$ cat src/rtl/inst_prefetch_queue.sv
// inst_prefetch_queue: sequential byte fetcher feeding a circular decode queue
module inst_prefetch_queue #(
  parameter int QDEPTH = 16,
  parameter int AW = 16
) (
  input  logic                      clk,
  input  logic                      rst,
  input  logic [AW-1:0]             reset_pc,
  output logic                      mem_req,
  output logic [AW-1:0]             mem_addr,
  input  logic                      mem_ack,
  input  logic [7:0]                mem_rdata,
  input  logic                      flush,
  input  logic [AW-1:0]             flush_pc,
  input  logic                      pop,
  input  logic [1:0]                pop_len,
  output logic [7:0]                q_byte0,
  output logic [7:0]                q_byte1,
  output logic [7:0]                q_byte2,
  output logic [$clog2(QDEPTH):0]   q_count,
  output logic [AW-1:0]             head_pc
);
  localparam int PW = $clog2(QDEPTH);
  localparam int CW = PW + 1;
  localparam logic [CW-1:0] FULL = CW'(QDEPTH);
  typedef enum logic [1:0] {IDLE, REQ, DISCARD} state_t;
  state_t state, state_n;
  logic [7:0] q [QDEPTH];
  logic [PW-1:0] head, tail;
  logic [AW-1:0] fetch_addr, fa_n;
  logic [CW-1:0] cnt_n, pl;
  logic push, pop_ok;
  assign pop_ok = pop && pop_len != 2'd0 && CW'(pop_len) <= q_count;
  assign pl = pop_ok ? CW'(pop_len) : '0;
  assign push = state == REQ && mem_ack && !flush;
  assign cnt_n = flush ? '0 : q_count + CW'(push) - pl;
  assign fa_n = flush ? flush_pc : fetch_addr + AW'(push);
  // DISCARD keeps the stale request on the bus until it completes
  always_comb begin
    state_n = state;
    if (state == IDLE) state_n = (flush || q_count < FULL) ? REQ : IDLE;
    else if (state == REQ) state_n = mem_ack ? ((flush || cnt_n < FULL) ? REQ : IDLE) : (flush ? DISCARD : REQ);
    else state_n = mem_ack ? REQ : DISCARD;
  end
  always_ff @(posedge clk) begin
    if (rst) begin
      state <= IDLE;
      mem_req <= 1'b0;
      head <= '0;
      tail <= '0;
      q_count <= '0;
      fetch_addr <= reset_pc;
      mem_addr <= reset_pc;
      head_pc <= reset_pc;
    end else begin
      state <= state_n;
      mem_req <= state_n != IDLE;
      q_count <= cnt_n;
      fetch_addr <= fa_n;
      if (state == IDLE || mem_ack) mem_addr <= fa_n;
      head <= flush ? '0 : head + pl[PW-1:0];
      tail <= flush ? '0 : tail + PW'(push);
      head_pc <= flush ? flush_pc : head_pc + AW'(pl);
    end
  end
  always_ff @(posedge clk) if (push && !rst) q[tail] <= mem_rdata;
  assign q_byte0 = q[head];
  assign q_byte1 = q[head + PW'(1)];
  assign q_byte2 = q[head + PW'(2)];
endmodule
$ cat config.mk
export PLATFORM = ihp-sg13g2
export DESIGN_NAME = inst_prefetch_queue
export DESIGN_NICKNAME = d
export VERILOG_FILES = /design/src/rtl/inst_prefetch_queue.sv
export SDC_FILE = /design/constraint.sdc
export NUM_CORES = 1
export LEC_CHECK = 0
export BUFFER_PORTS_ARGS = -buffer_cell sg13g2_buf_1
export CORE_ASPECT_RATIO = 0.6
export CORE_MARGIN = 22
export CORE_UTILIZATION = 25
export CTS_BUF_LIST = sg13g2_buf_16
export DETAILED_ROUTE_END_ITERATION = 7
export PLACE_DENSITY = 0.36
export SLEW_MARGIN = 20
export SYNTH_ARGS = -nofsm -noshare
export SYNTH_HDL_FRONTEND = slang
export SYNTH_SLANG_ARGS = --single-unit
$ cat constraint.sdc
create_clock -name clk -period 1.9 [get_ports clk]
set_clock_uncertainty 0.05 [all_clocks]
set_input_delay 0.19 -clock clk [delete_from_list [all_inputs] [get_ports clk]]
set_output_delay 0.19 -clock clk [all_outputs]
set_load 0.01 [all_outputs]
# Word level (Yosys, flattened, before mapping)

Memories as Yosys holds them, arrays and structs flattened. A register that Yosys moved wholly into a read port is not among the register bits.
Index checks and enable logic that the tools add are counted.

Flip-flop bits (word level): 64
Bits in writable memories: 128
Input bits: 47
Logic and storage cells: 54
Output and inout bits: 62
Memories kept: 1

Memories:

| name | words | bits a word | rd ports | clocked after Yosys merged registers in | wr ports | line | source |
|---|---|---|---|---|---|---|---|
| q    | 16    | 8           | 3        | 1                                       | 1        | 28   | `logic [7:0] q [QDEPTH];` |

Eq/ne operators: 1
Mux-type cells: 18
Add/subtract/negate cells: 8
Reduce and logical (&&, ||, !) cells: 15
Magnitude comparators: 3

Operators with widths:

| operator                                          | count |
|---|---|
| two-way mux 16 bit                                | 6 |
| adder 16 x 1 -> 16 bit                            | 1 |
| adder 16 x 2 -> 16 bit                            | 1 |
| two-way mux 2 bit                                 | 6 |
| less-than comparator 5 bit, second input constant | 2 |
| nonzero test 2 bit                                | 3 |
| adder 5 x 1 -> 5 bit                              | 1 |
| <= comparator 2 x 5 -> 1 bit                      | 1 |
| logical AND 1 bit                                 | 5 |
| two-way mux 5 bit                                 | 1 |
| subtractor 5 x 2 -> 5 bit                         | 1 |
| adder 4 x 1 -> 4 bit                              | 1 |
| adder 4 x 1 -> 4 bit, second input constant       | 1 |
| adder 4 x 2 -> 4 bit                              | 1 |
| adder 4 x 2 -> 4 bit, second input constant       | 1 |
| two-way mux 1 bit                                 | 4 |
| two-way mux 4 bit                                 | 1 |
| logical OR 1 bit                                  | 3 |
| == test 2 x 1 -> 1 bit, second input constant     | 1 |
| logical NOT 1 bit                                 | 2 |
| logical NOT 2 bit                                 | 1 |
| OR reduction 2 bit                                | 1 |

# Logic depth before layout (Yosys ltp)

Gate-level depths: netlist of the first run.

Word-level depth: 13
Mapped depth: 10
Depth with buffers taken out: 6

# Worst setup path after synthesis of the first run

Ideal clock, no wire load.

Path kind: reg2reg
Start: register q_count[2]
End: register head_pc[13]
Data required time: 1.715 ns
Path buffers: 4
Period minus slack after synthesis: 1.398 ns
Cell stages (with the launch flop): 11
Path slack: 0.502 ns
Setup time: 0.135 ns
Arrival time: 1.213 ns
Path through: dfrbpq_1 -> buf_8 -> or3_1 -> a21o_1 -> and2_1 -> buf_4 -> a221oi_1 -> buf_4 -> buf_16 -> nor3_2 -> nor4_2

Cells in the longest elaborated chain, start to end: 6

Ends and longest elaborated chain:

| element                      | line | source |
|---|---|---|
| start: declaration           | 20   | `output logic [$clog2(QDEPTH):0] q_count,` |
| start signal: assignment     | 58   | `q_count <= cnt_n;` |
| <= comparator 2 x 5 -> 1 bit | 33   | `assign pop_ok = pop && pop_len != 2'd0 && CW'(pop_len) <= q_count;` |
| logical AND 1 bit            | 33   |  |
| two-way mux 2 bit            | 34   | `assign pl = pop_ok ? CW'(pop_len) : '0;` |
| adder 16 x 2 -> 16 bit       | 63   | `head_pc <= flush ? flush_pc : head_pc + AW'(pl);` |
| two-way mux 16 bit           | 63   |  |
| two-way mux 16 bit           | 46   | `if (rst) begin` |
| end signal: assignment       | 54   | `head_pc <= reset_pc;` |
| end signal: assignment       | 63   |  |
| end: declaration             | 21   | `output logic [AW-1:0] head_pc` |

Every way passes these cells.
A chain may end at the register's enable or synchronous reset.

# Final worst setup path of the first run

Start: register head[1]
End: output q_byte1[2]

Cells in the longest elaborated chain, start to end: 2

Ends and longest elaborated chain:

| element                  | line | source |
|---|---|---|
| start: declaration       | 29   | `logic [PW-1:0] head, tail;` |
| start signal: assignment | 61   | `head <= flush ? '0 : head + pl[PW-1:0];` |
| adder 4 x 1 -> 4 bit     | 68   | `assign q_byte1 = q[head + PW'(1)];` |
| memory (16 x 8 bit)      | n/a  |  |
| end: declaration         | 18   | `output logic [7:0] q_byte1,` |

Every way passes these cells.

==> tab_implementation.tex, run 1 <==
\begin{tabular}{lr}
\hline
Metric & Value \\
\hline
\multicolumn{2}{l}{\textbf{Clocking}} \\
\quad Clock-pin transition on the worst setup and hold timing paths & 0.02 ns \\
\quad Clock tree buffer depth & 3 \\
\quad Sink count of the clock tree & 192 \\
\quad Clock tree from TritonCTS & built \\
\quad Later-pin clock latency in the skew report & 0.30 ns \\
\quad CTS root buf & buf\_16 \\
\quad Clock buffer count from CTS & 49 \\
\quad H-tree depth & 5 \\
\multicolumn{2}{l}{\textbf{Timing}} \\
\quad Final hold violation count & 0 \\
\quad Final period util & 0.9375 \\
\quad Slew at the pin closest to its max-slew limit & 0.6710 ns \\
\quad Final Max Slew Viols & 0 \\
\quad Pins over their fanout limit & 1 \\
\quad Final worst-path setup slack & 0.1187 ns \\
\quad Min cycle time layout & 1.781 ns \\
\quad Unrepaired setup endpoints after global routing & no \\
\quad Worst slew margin relative to its limit & 0.7324 \\
\quad Highest achievable clock rate & 561.4 MHz \\
\quad Number of setup violations in the final report & 0 \\
\multicolumn{2}{l}{\textbf{Final layout}} \\
\quad Top library cells by usage in the layout, fill and taps aside & tiehi, dfrbpq\_1, buf\_1, mux2\_1, mux4\_1 \\
\quad Most common cell after layout, fill and taps aside & tiehi \\
\quad Layout net count & 1475 \\
\quad Share of layout cells above drive strength 1 & 0.09677 \\
\quad Number of diodes added for antenna fixing & 0 \\
\quad Area added between synthesis and finish & 22.91\% \\
\quad Final design instance area without fill & 26030 um\^{}2 \\
\multicolumn{2}{l}{\textbf{Detailed routing}} \\
\quad TritonRoute pass-1 iters & 4 \\
\quad Via count & 8799 \\
\quad Metal3 wire len & 33990 um \\
\quad DRT Metal2 WL & 24750 um \\
\quad Drt drc & 0 \\
\quad Initial DRC Count & 224 \\
\quad Wire per inst & 41.34 um \\
\quad DR WL Metal4 & 191 um \\
\quad Via density per instance & 6.170 \\
\quad Antenna Nets Post-Route & 0 \\
\quad Total wire length & 58950 um \\
\quad Top routing layer in use & Metal5 \\
\multicolumn{2}{l}{\textbf{Critical path}} \\
\quad Reg-to-reg startpoint & head\_pc[5] \\
\quad Worst flop-to-flop path endpoint & head\_pc[14] \\
\quad Data required time at the worst endpoint & 1.66 ns \\
\quad Maximum cell stage delay along the critical path & 0.31 ns \\
\quad Critical path class & reg -> out \\
\quad Register-to-register setup slack & 0.30 ns \\
\quad Critical path, cell by cell & buf\_2 > buf\_2 > mux4\_1 > mux4\_1 > buf\_1 \\
\quad Critical path's slowest cell & mux4\_1 \\
\quad Type of destination of the critical path & primary output \\
\quad Critical Path Source Type & flip-flop \\
\quad Maximum fanout along the worst path & 7 \\
\quad Reg2reg path depth & 7 \\
\quad Worst Path Arrival & 1.54 ns \\
\multicolumn{2}{l}{\textbf{Power and ir drop}} \\
\quad Total power divided by cell area & 455.4 nW/um\^{}2 \\
\quad Maximum VDD drop & 6202 uV \\
\quad Leak & 3748 nW \\
\multicolumn{2}{l}{\textbf{Worst hold path}} \\
\quad Startpoint of the tightest hold check path & reset\_pc[4] \\
\quad Min-Delay Path Class & in -> reg \\
\quad Destination of the worst hold path & fetch\_addr[4] \\
\quad Number of instances on the worst hold path & 3 \\
\multicolumn{2}{l}{\textbf{Global routing}} \\
\quad Total grt overflow & 0 \\
\quad Wire length of the first global-routing pass & 84970 um \\
\quad Largest net degree at the start of global routing & 17 \\
\quad Via count of the first global-routing pass & 9902 \\
\quad Overall Global Routing Usage & 0.06889 \\
\quad Antenna violations before repair & 1 \\
\multicolumn{2}{l}{\textbf{Floorplan}} \\
\quad IO Pins & 109 \\
\quad Floorplan core area & 83710 um\^{}2 \\
\quad Number of tap cells inserted & 0 \\
\quad Starting density of the core & 0.2530 \\
\quad DIE HEIGHT & 269.5 um \\
\quad DIE WIDTH & 419.8 um \\
\quad Count of standard-cell rows & 59 \\
\quad Die footprint & 113100 um\^{}2 \\
\multicolumn{2}{l}{\textbf{Status}} \\
\quad Run status & complete, but fails checks \\
\quad Violations in the final reports & fanout limit \\
\multicolumn{2}{l}{\textbf{Synthesis}} \\
\quad Cell area after synthesis & 21180 um\^{}2 \\
\quad Cell accounting for the most synthesized area & dfrbpq\_1 \\
\quad Sequential fraction of the synthesis area & 0.4441 \\
\quad Top post-synthesis cells by area & dfrbpq\_1, mux2\_1, mux4\_1 \\
\quad Yosys reg bits & 192 \\
\quad Yosys synthesis warning count & 1 \\
\quad Syn Area/Cell & 20.60 um\^{}2 \\
\quad Area share of the leading cell type in the synthesized netlist & 0.4441 \\
\quad Cell count after synthesis & 1028 \\
\quad Number of different library cells in the post-synthesis netlist & 38 \\
\multicolumn{2}{l}{\textbf{Placement}} \\
\quad Minimum setup slack after placement & 0.1327 ns \\
\quad Routability cong. & 0.4750 \\
\quad I/O Buffers & 108 \\
\quad Hpwl dp & 47500 um \\
\quad Cell area after placement & 23610 um\^{}2 \\
\multicolumn{2}{l}{\textbf{Run}} \\
\quad Max-cap viol count & 0 \\
\hline
\end{tabular}
==> worst max-delay path: cells and delay by family (launching register included) <==
kind	cells	cell delay [ns]
multiplexers	2	0.55
flip-flops	1	0.24
buffers and inverters	3	0.45
==> cells in the mapped netlist (all sizes together) <==
cell type / n
a21oi: 51
nand2: 54
or2: 6
inv: 24
or4: 2
nor2b: 9
tiehi: 1
nor4: 15
a22oi: 13
mux4: 79
xor2: 8
mux2: 179
xnor2: 17
nand3b: 5
and2: 22
nand2b: 32
o21ai: 72
and4: 4
nand3: 26
and3: 4
a21o: 10
a221oi: 9
nor2: 47
or3: 3
dfrbpq: 192
buf: 97
nor3: 32
nand4: 15
==> layer usage <==
layer,vias to the layer above,global-route usage
Metal5,-,0
Metal4,2,0
Metal3,44,0.1441
Metal2,4141,0.1286
Metal1,4612,-
==> registers in the layout, indices dropped and copies added, names as in the netlist, 2 cells and up <==
signal / count
state: 2
head: 4
mem_addr: 16
head_pc: 16
tail: 4
q_count: 5
fetch_addr: 16
q: 128
==> cells by family (layout without fill, tap and decap cells) <==
logic type,count (synthesis),in the layout,synth area share
AOI/OAI and AO/OA,155,155,0.07202
xor gates and xnor gates,25,25,0.01713
buffers and inverters,121,328,0.05114
DFF,192,192,0.4441
muxes,258,258,0.2954
other,1,192,0.0003426
and+or+nand+nor,276,276,0.1198
==> how the worst max path moves through the flow <==
stage	start	endpoint	slack, ns	depth (start not counted)
6_report	head[1]	q_byte1[2]	0.12	5
5_1_grt	head[0]	q_byte2[0]	0.008	8
4_1_cts	head[0]	q_byte0[1]	-0.01	6
3_5_place_dp	head[2]	q_byte1[5]	0.13	6
3_3_place_gp	head[2]	q_byte1[5]	0.11	6
2_1_floorplan	q_count[2]	head_pc[13]	0.50	10
==> report_power, final <==
part | switching, mW | total [mW] | internal, mW
clock | 1.59 | 5.33 | 3.74
sequential | 0.122 | 5.80 | 5.68
combinational | 0.399 | 0.728 | 0.328
==> layout make-up <==
type	count	area (um^2)
timing repair buffer	255	2186
sequential	192	9411
tie	192	1393
fill	5467	57680
inverter	24	132.5
clock buffer	49	2223
multi-input combinational	714	10690
==> timing repair <==
| item | 4_1_cts | 5_1_grt |
|---|---|---|
| pin swaps | 2 | 1 |
| hold endpoints to repair | 4 | 0 |
| gates cloned | 0 | 0 |
| gates resized for setup | 23 | 13 |
| setup buffers | 2 | 0 |
| endpoints found under the setup margin | 19 | 18 |
| hold buffers | 3 | 0 |
==> per-stage QoR <==
stage          setup TNS [ns]  hold slack [ns]    util  cells  power, mW
4_1_cts              -0.01443          0.01529  0.3104   1426      11.97
2_1_floorplan               0           0.2526       -   1219      6.273
3_3_place_gp                0           0.2602  0.2821   1372      6.581
3_5_place_dp                0           0.2578  0.2821   1372      6.576
5_1_grt                     0          0.05747  0.3110   1426      12.24
6_report                    0          0.06683  0.3110   1426      11.86
No activity file was read; power rests on OpenSTA's default activity.
==> inputs of run 2 (changes only) <==
CORE_UTILIZATION = 50   (was 25)
PLACE_DENSITY = 0.66   (was 0.36)
==> tab_implementation.tex, run 2 (synthesis gave the netlist of run 1 again) <==
\begin{tabular}{lr}
\hline
Metric & Value \\
\hline
\multicolumn{2}{l}{\textbf{Critical path}} \\
\quad Critical path's slowest cell & dfrbpq\_2 \\
\quad Crit path buffers/inverters & 5 (+2) \\
\quad Worst Path Arrival & 1.54 ns (about the same) \\
\quad Critical path class & reg -> out \\
\quad Critical Path Source Type & flip-flop \\
\quad Cell type group with the largest total delay on the critical path & buffers and inverters \\
\quad Data required time at the worst endpoint & 1.66 ns (about the same) \\
\quad Critical path, cell by cell & buf\_8 > buf\_2 > buf\_4 > buf\_1 > mux4\_1 > mux4\_1 > buf\_1 \\
\quad Maximum cell stage delay along the critical path & 0.23 ns (-0.08 ns) \\
\quad Type of destination of the critical path & primary output \\
\quad Maximum fanout along the worst path & 8 (+1) \\
\multicolumn{2}{l}{\textbf{Detailed routing}} \\
\quad Wire per inst & 34.78 um (-16\%) \\
\quad Initial DRC Count & 498 (+120\%) \\
\quad Via density per instance & 6.351 (+2.9\%) \\
\quad Total wire length & 48970 um (-17\%) \\
\quad Drt drc & 0 (unchanged) \\
\quad Metal3 wire len & 26190 um (-23\%) \\
\quad DR WL Metal4 & 702 um (+270\%) \\
\quad DRT Metal2 WL & 22040 um (-11\%) \\
\quad TritonRoute pass-1 iters & 4 (unchanged) \\
\quad Via count & 8942 (+1.6\%) \\
\quad Antenna Nets Post-Route & 0 (unchanged) \\
\multicolumn{2}{l}{\textbf{Floorplan}} \\
\quad Number of tap cells inserted & 0 (unchanged) \\
\quad Die footprint & 63010 um\^{}2 (-44\%) \\
\quad Count of standard-cell rows & 41 (-31\%) \\
\quad Starting density of the core & 0.5149 (+0.2619) \\
\quad DIE WIDTH & 309.7 um (-26\%) \\
\quad IO Pins & 109 (unchanged) \\
\quad DIE HEIGHT & 203.4 um (-25\%) \\
\quad Floorplan core area & 41140 um\^{}2 (-51\%) \\
\multicolumn{2}{l}{\textbf{Timing}} \\
\quad Minimum hold slack & 0.08483 ns (+0.01801 ns) \\
\quad Pins over their fanout limit & 1 (unchanged) \\
\quad Unrepaired setup endpoints after global routing & yes \\
\quad Highest achievable clock rate & 561.6 MHz (about the same) \\
\quad Number of setup violations in the final report & 0 (unchanged) \\
\quad Final hold violation count & 0 (unchanged) \\
\quad Final Max Slew Viols & 0 (unchanged) \\
\quad Slew at the pin closest to its max-slew limit & 0.6224 ns (-0.04856 ns) \\
\quad Min cycle time layout & 1.781 ns (-0.0004880 ns) \\
\quad Final worst-path setup slack & 0.1192 ns (+0.0004880 ns) \\
\quad Final period util & 0.9372 (about the same) \\
\quad Worst slew margin relative to its limit & 0.7518 (+0.01937) \\
\multicolumn{2}{l}{\textbf{Final layout}} \\
\quad Top library cells by usage in the layout, fill and taps aside & tiehi, dfrbpq\_1, buf\_1, mux2\_1, mux4\_1 \\
\quad Layout net count & 1457 (-1.2\%) \\
\quad Area added between synthesis and finish & 21.73\% \\
\quad Share of layout cells above drive strength 1 & 0.08807 (-0.008706) \\
\quad Register ranked first by flip-flop count & q \\
\quad Number of diodes added for antenna fixing & 0 (unchanged) \\
\quad Total of fill cells in the finished design & 1978 (-64\%) \\
\quad Flip-flop and latch area & 9411 um\^{}2 (unchanged) \\
\quad Final design instance area without fill & 25780 um\^{}2 (-0.96\%) \\
\quad Max FFs per register & 128 (unchanged) \\
\quad Area of the multi-input gates & 10700 um\^{}2 (+0.10\%) \\
\quad Most common cell after layout, fill and taps aside & tiehi \\
\multicolumn{2}{l}{\textbf{Power and ir drop}} \\
\quad Maximum VDD drop & 7070 uV (+14\%) \\
\quad Total power divided by cell area & 455.0 nW/um\^{}2 (about the same) \\
\quad Leak & 1133 nW (-70\%) \\
\quad Power Total & 11.73 mW (-1.1\%) \\
\multicolumn{2}{l}{\textbf{Clocking}} \\
\quad Clock buffer count from CTS & 49 (unchanged) \\
\quad Sink count of the clock tree & 192 (unchanged) \\
\quad Clock tree from TritonCTS & built \\
\quad CTS root buf & buf\_16 \\
\quad Clock tree buffer depth & 3 (unchanged) \\
\quad Later-pin clock latency in the skew report & 0.29 ns (about the same) \\
\quad Clock-pin transition on the worst setup and hold timing paths & 0.02 ns (about the same) \\
\quad H-tree depth & 5 (unchanged) \\
\multicolumn{2}{l}{\textbf{Status}} \\
\quad Run status & complete, but fails checks \\
\quad Violations in the final reports & fanout limit \\
\multicolumn{2}{l}{\textbf{Placement}} \\
\quad I/O Buffers & 108 (unchanged) \\
\quad Cell area after placement & 23410 um\^{}2 (-0.88\%) \\
\quad Routability cong. & 0.5127 (+7.9\%) \\
\quad Minimum setup slack after placement & 0.1994 ns (+0.06668 ns) \\
\quad Hpwl dp & 38000 um (-20\%) \\
\multicolumn{2}{l}{\textbf{Global routing}} \\
\quad Wire length of the first global-routing pass & 73200 um (-14\%) \\
\quad Overall Global Routing Usage & 0.1015 (+0.03261) \\
\quad Antenna violations before repair & 0 (-1) \\
\quad Largest net degree at the start of global routing & 17 (unchanged) \\
\quad Total grt overflow & 0 (unchanged) \\
\quad Via count of the first global-routing pass & 9510 (-4.0\%) \\
\multicolumn{2}{l}{\textbf{Run}} \\
\quad Max-cap viol count & 0 (unchanged) \\
\multicolumn{2}{l}{\textbf{Worst hold path}} \\
\quad Min-Delay Path Class & in -> reg \\
\hline
\end{tabular}
[run 2: what timing repair did]
action / CTS / global route
hold buffers: 1 / 0
endpoints found under the hold margin: 1 / 0
cloned: 0 / 0
gates resized for setup: 24 / 20
pin swaps: 0 / 1
setup endpoints to repair: 22 / 21
setup buffers: 0 / 0
[run 2: final cells by class]
cell class,count,area share
tie,192,0.05404
inverter,24,0.005207
timing repair buffer,237,0.07459
sequential,192,0.3650
clock buffer,49,0.08620
multi-input combinational,714,0.4150
[run 2: layer usage]
metal | global-route usage | vias up | share of wire
Metal5 | 0 | - | 0.00071
Metal4 | 0.0004762 | 6 | 0.014
Metal2 | 0.2094 | 4200 | 0.45
Metal1 | - | 4578 | -
Metal3 | 0.1964 | 158 | 0.53
[run 2: path summary, 6_finish.rpt]
path | slack [ns] | cells past startpoint | startpoint | endpoint
worst max-delay path | 0.12 | 7 | head[0] | q_byte0[2]
worst min-delay path | 0.08 | 3 | reset_pc[3] | head_pc[3]
worst max register to register | 0.21 | 8 | q_count[4] | head_pc[11]
worst min register to register | 0.26 | 1 | mem_addr[3] | mem_addr[3]
[run 2: power by group]
part / internal (mW) / switching [mW] / total, mW
clock: 3.73 / 1.49 / 5.22
sequential: 5.68 / 0.117 / 5.79
combinational: 0.322 / 0.393 / 0.715
[run 2: metrics by stage]
step,setup TNS (ns),util,std cells
after floorplan,0,-,1219
after global placement,0,0.5690,1358
after detailed placement,0,0.5690,1358
after CTS,0,0.6249,1408
after global routing,-0.03685,0.6268,1408
final,0,0.6268,1408
[run 2: worst register-to-register path, stage delays in order, from the launching register on]
cell,delay (ns)
dfrbpq_1,0.23
or3_1,0.20
a21o_1,0.15
and2_1,0.16
a221oi_1,0.21
buf_2,0.19
buf_2,0.15
nor3_1,0.06
nor4_1,0.16
==> inputs of run 3 (changes only) <==
CORE_MARGIN = 20   (was 22)
==> tab_implementation.tex, run 3 (synthesis gave the netlist of run 1 again) <==
\begin{tabular}{lr}
\hline
Metric & Value \\
\hline
\multicolumn{2}{l}{\textbf{Global routing}} \\
\quad Antenna violations before repair & 0 (unchanged) \\
\quad Total grt overflow & 0 (unchanged) \\
\quad Overall Global Routing Usage & 0.1027 (+0.001224) \\
\quad Largest net degree at the start of global routing & 17 (unchanged) \\
\quad Via count of the first global-routing pass & 9503 (-0.074\%) \\
\quad Wire length of the first global-routing pass & 70900 um (-3.1\%) \\
\multicolumn{2}{l}{\textbf{Critical path}} \\
\quad Maximum fanout along the worst path & 6 (-2) \\
\quad Worst Path Arrival & 1.64 ns (+0.10 ns) \\
\quad Critical Path Source Type & flip-flop \\
\quad Register-to-register setup slack & 0.18 ns (-0.03 ns) \\
\quad Type of destination of the critical path & primary output \\
\quad Reg-to-reg startpoint & state[0] \\
\quad Reg2reg path depth & 8 (unchanged) \\
\quad Critical path class & reg -> out \\
\quad Data required time at the worst endpoint & 1.66 ns (about the same) \\
\quad Worst flop-to-flop path endpoint & mem\_addr[15] \\
\multicolumn{2}{l}{\textbf{Clocking}} \\
\quad CTS root buf & buf\_16 \\
\quad Clock tree buffer depth & 3 (unchanged) \\
\quad Clock buffer count from CTS & 49 (unchanged) \\
\quad Clock tree from TritonCTS & built \\
\quad H-tree depth & 5 (unchanged) \\
\quad Later-pin clock latency in the skew report & 0.29 ns (about the same) \\
\quad Sink count of the clock tree & 192 (unchanged) \\
\quad Hold Buf Count CTS & 0 (-1) \\
\quad Clock-pin transition on the worst setup and hold timing paths & 0.02 ns (about the same) \\
\multicolumn{2}{l}{\textbf{Detailed routing}} \\
\quad Antenna Nets Post-Route & 0 (unchanged) \\
\quad DRT Metal2 WL & 21750 um (-1.3\%) \\
\quad Wire per inst & 33.93 um (-2.4\%) \\
\quad Metal3 wire len & 25360 um (-3.2\%) \\
\quad Via density per instance & 6.248 (-1.6\%) \\
\quad Via count & 8803 (-1.6\%) \\
\quad TritonRoute pass-1 iters & 4 (unchanged) \\
\quad Drt drc & 0 (unchanged) \\
\quad DR WL Metal4 & 603 um (-14\%) \\
\quad Total wire length & 47810 um (-2.4\%) \\
\quad Initial DRC Count & 401 (-19\%) \\
\multicolumn{2}{l}{\textbf{Timing}} \\
\quad Final period util & 0.9913 (+0.05407) \\
\quad Worst slew margin relative to its limit & 0.8430 (+0.09121) \\
\quad Minimum hold slack & 0.03218 ns (-0.05265 ns) \\
\quad Unrepaired setup endpoints after global routing & yes \\
\quad Final Max Slew Viols & 0 (unchanged) \\
\quad Final worst-path setup slack & 0.01651 ns (-0.1027 ns) \\
\quad Highest achievable clock rate & 530.9 MHz (-5.5\%) \\
\quad Pins over their fanout limit & 1 (unchanged) \\
\quad Min cycle time layout & 1.883 ns (+0.1027 ns) \\
\quad Slew at the pin closest to its max-slew limit & 0.3937 ns (-0.2287 ns) \\
\quad Final hold violation count & 0 (unchanged) \\
\quad Number of setup violations in the final report & 0 (unchanged) \\
\multicolumn{2}{l}{\textbf{Worst hold path}} \\
\quad Startpoint of the tightest hold check path & reset\_pc[0] \\
\quad Destination of the worst hold path & head\_pc[0] \\
\quad Number of instances on the worst hold path & 3 (unchanged) \\
\quad Min-Delay Path Class & in -> reg \\
\multicolumn{2}{l}{\textbf{Status}} \\
\quad Run status & complete, but fails checks \\
\quad Violations in the final reports & fanout limit \\
\multicolumn{2}{l}{\textbf{Power and ir drop}} \\
\quad Total power divided by cell area & 454.6 nW/um\^{}2 (about the same) \\
\quad Power Total & 11.74 mW (about the same) \\
\quad Leak & 1133 nW (about the same) \\
\quad Maximum VDD drop & 9813 uV (+39\%) \\
\multicolumn{2}{l}{\textbf{Floorplan}} \\
\quad Floorplan core area & 41140 um\^{}2 (unchanged) \\
\quad Count of standard-cell rows & 41 (unchanged) \\
\quad Number of tap cells inserted & 0 (unchanged) \\
\quad DIE HEIGHT & 199.4 um (-2.0\%) \\
\quad DIE WIDTH & 305.7 um (-1.3\%) \\
\quad IO Pins & 109 (unchanged) \\
\quad Starting density of the core & 0.5149 (unchanged) \\
\quad Die footprint & 60970 um\^{}2 (-3.2\%) \\
\multicolumn{2}{l}{\textbf{Final layout}} \\
\quad Register ranked first by flip-flop count & q \\
\quad Number of diodes added for antenna fixing & 0 (unchanged) \\
\quad Layout net count & 1458 (+0.069\%) \\
\quad Most common cell after layout, fill and taps aside & tiehi \\
\quad Final Util & 0.6279 (+0.001102) \\
\quad Area added between synthesis and finish & 21.95\% \\
\quad Final design instance area without fill & 25830 um\^{}2 (+0.18\%) \\
\quad Top library cells by usage in the layout, fill and taps aside & tiehi, dfrbpq\_1, mux2\_1, buf\_1, mux4\_1 \\
\quad Max FFs per register & 128 (unchanged) \\
\quad Share of layout cells above drive strength 1 & 0.09368 (+0.005615) \\
\multicolumn{2}{l}{\textbf{Placement}} \\
\quad Cell area after placement & 23440 um\^{}2 (+0.13\%) \\
\quad Minimum setup slack after placement & 0.1246 ns (-0.07477 ns) \\
\quad I/O Buffers & 108 (unchanged) \\
\quad Routability cong. & 0.5145 (+0.35\%) \\
\quad Hpwl dp & 37050 um (-2.5\%) \\
\multicolumn{2}{l}{\textbf{Run}} \\
\quad Max-cap viol count & 0 (unchanged) \\
\hline
\end{tabular}
run 3: cell types whose count changed in the layout (fill, tap and decap cells not counted):
| cell | before | now |
|---|---|---|
| buf_2 | 40 | 49 |
| buf_1 | 183 | 175 |
| buf_8 | 3 | 6 |
| buf_4 | 10 | 8 |
| dfrbpq_1 | 189 | 191 |
| dfrbpq_2 | 3 | 1 |
| dlygate4sd3_1 | 1 | 0 |
| nand2_1 | 51 | 52 |
| nand2_2 | 3 | 2 |
| nor2_1 | 45 | 44 |
| nor2_2 | 2 | 3 |
run 3: layout make-up:
cell class	count	area, um^2
Multi-Input combinational cell	714	10700
Tie cell	192	1393
Inverter	24	134.3
Sequential cell	192	9408
Clock buffer	49	2223
Fill cell	1969	15310
Timing Repair Buffer	238	1972
run 3: worst max-delay path by stage:
stage	startpoint	to	cells past startpoint
2_1_floorplan	q_count[2]	head_pc[13]	10
3_3_place_gp	head[0]	q_byte2[4]	7
3_5_place_dp	mem_ack	mem_addr[15]	9
4_1_cts	head[0]	q_byte2[4]	7
5_1_grt	head[0]	q_byte1[7]	8
6_report	head[0]	q_byte1[7]	8
run 3: report_power, final:
| group | total [mW] | switching (mW) | internal, mW |
|---|---|---|---|
| clock network | 5.24 | 1.51 | 3.73 |
| logic | 0.710 | 0.388 | 0.322 |
| registers | 5.79 | 0.113 | 5.68 |
run 3: worst max-delay path, cell delays in order, from the launching register on:
cell and delay [ns]:
dfrbpq_2 0.25, buf_8 0.11, buf_2 0.09, buf_2 0.10
nand2_1 0.08, xnor2_1 0.13, buf_1 0.23, mux4_1 0.25
buf_1 0.12
run 3: what timing repair did:
item                                    in CTS  in global routing
setup buffers                                0                  4
pin swaps                                    0                  6
endpoints found under the setup margin      11                 16
resized for setup                            9                 32
run 3: metrics by stage:
| stage | setup TNS [ns] | cells |
|---|---|---|
| after floorplan | 0 | 1219 |
| after global placement | 0 | 1356 |
| after detailed placement | 0 | 1356 |
| after CTS | -0.01175 | 1405 |
| after global routing | -0.09883 | 1409 |
| final | 0 | 1409 |
run 3: per-layer routing:
metal | share of wire | GRT usage
Metal4 | 0.013 | 0.001432
Metal5 | 0.0021 | 0.0007278
Metal2 | 0.45 | 0.2106
Metal3 | 0.53 | 0.1985
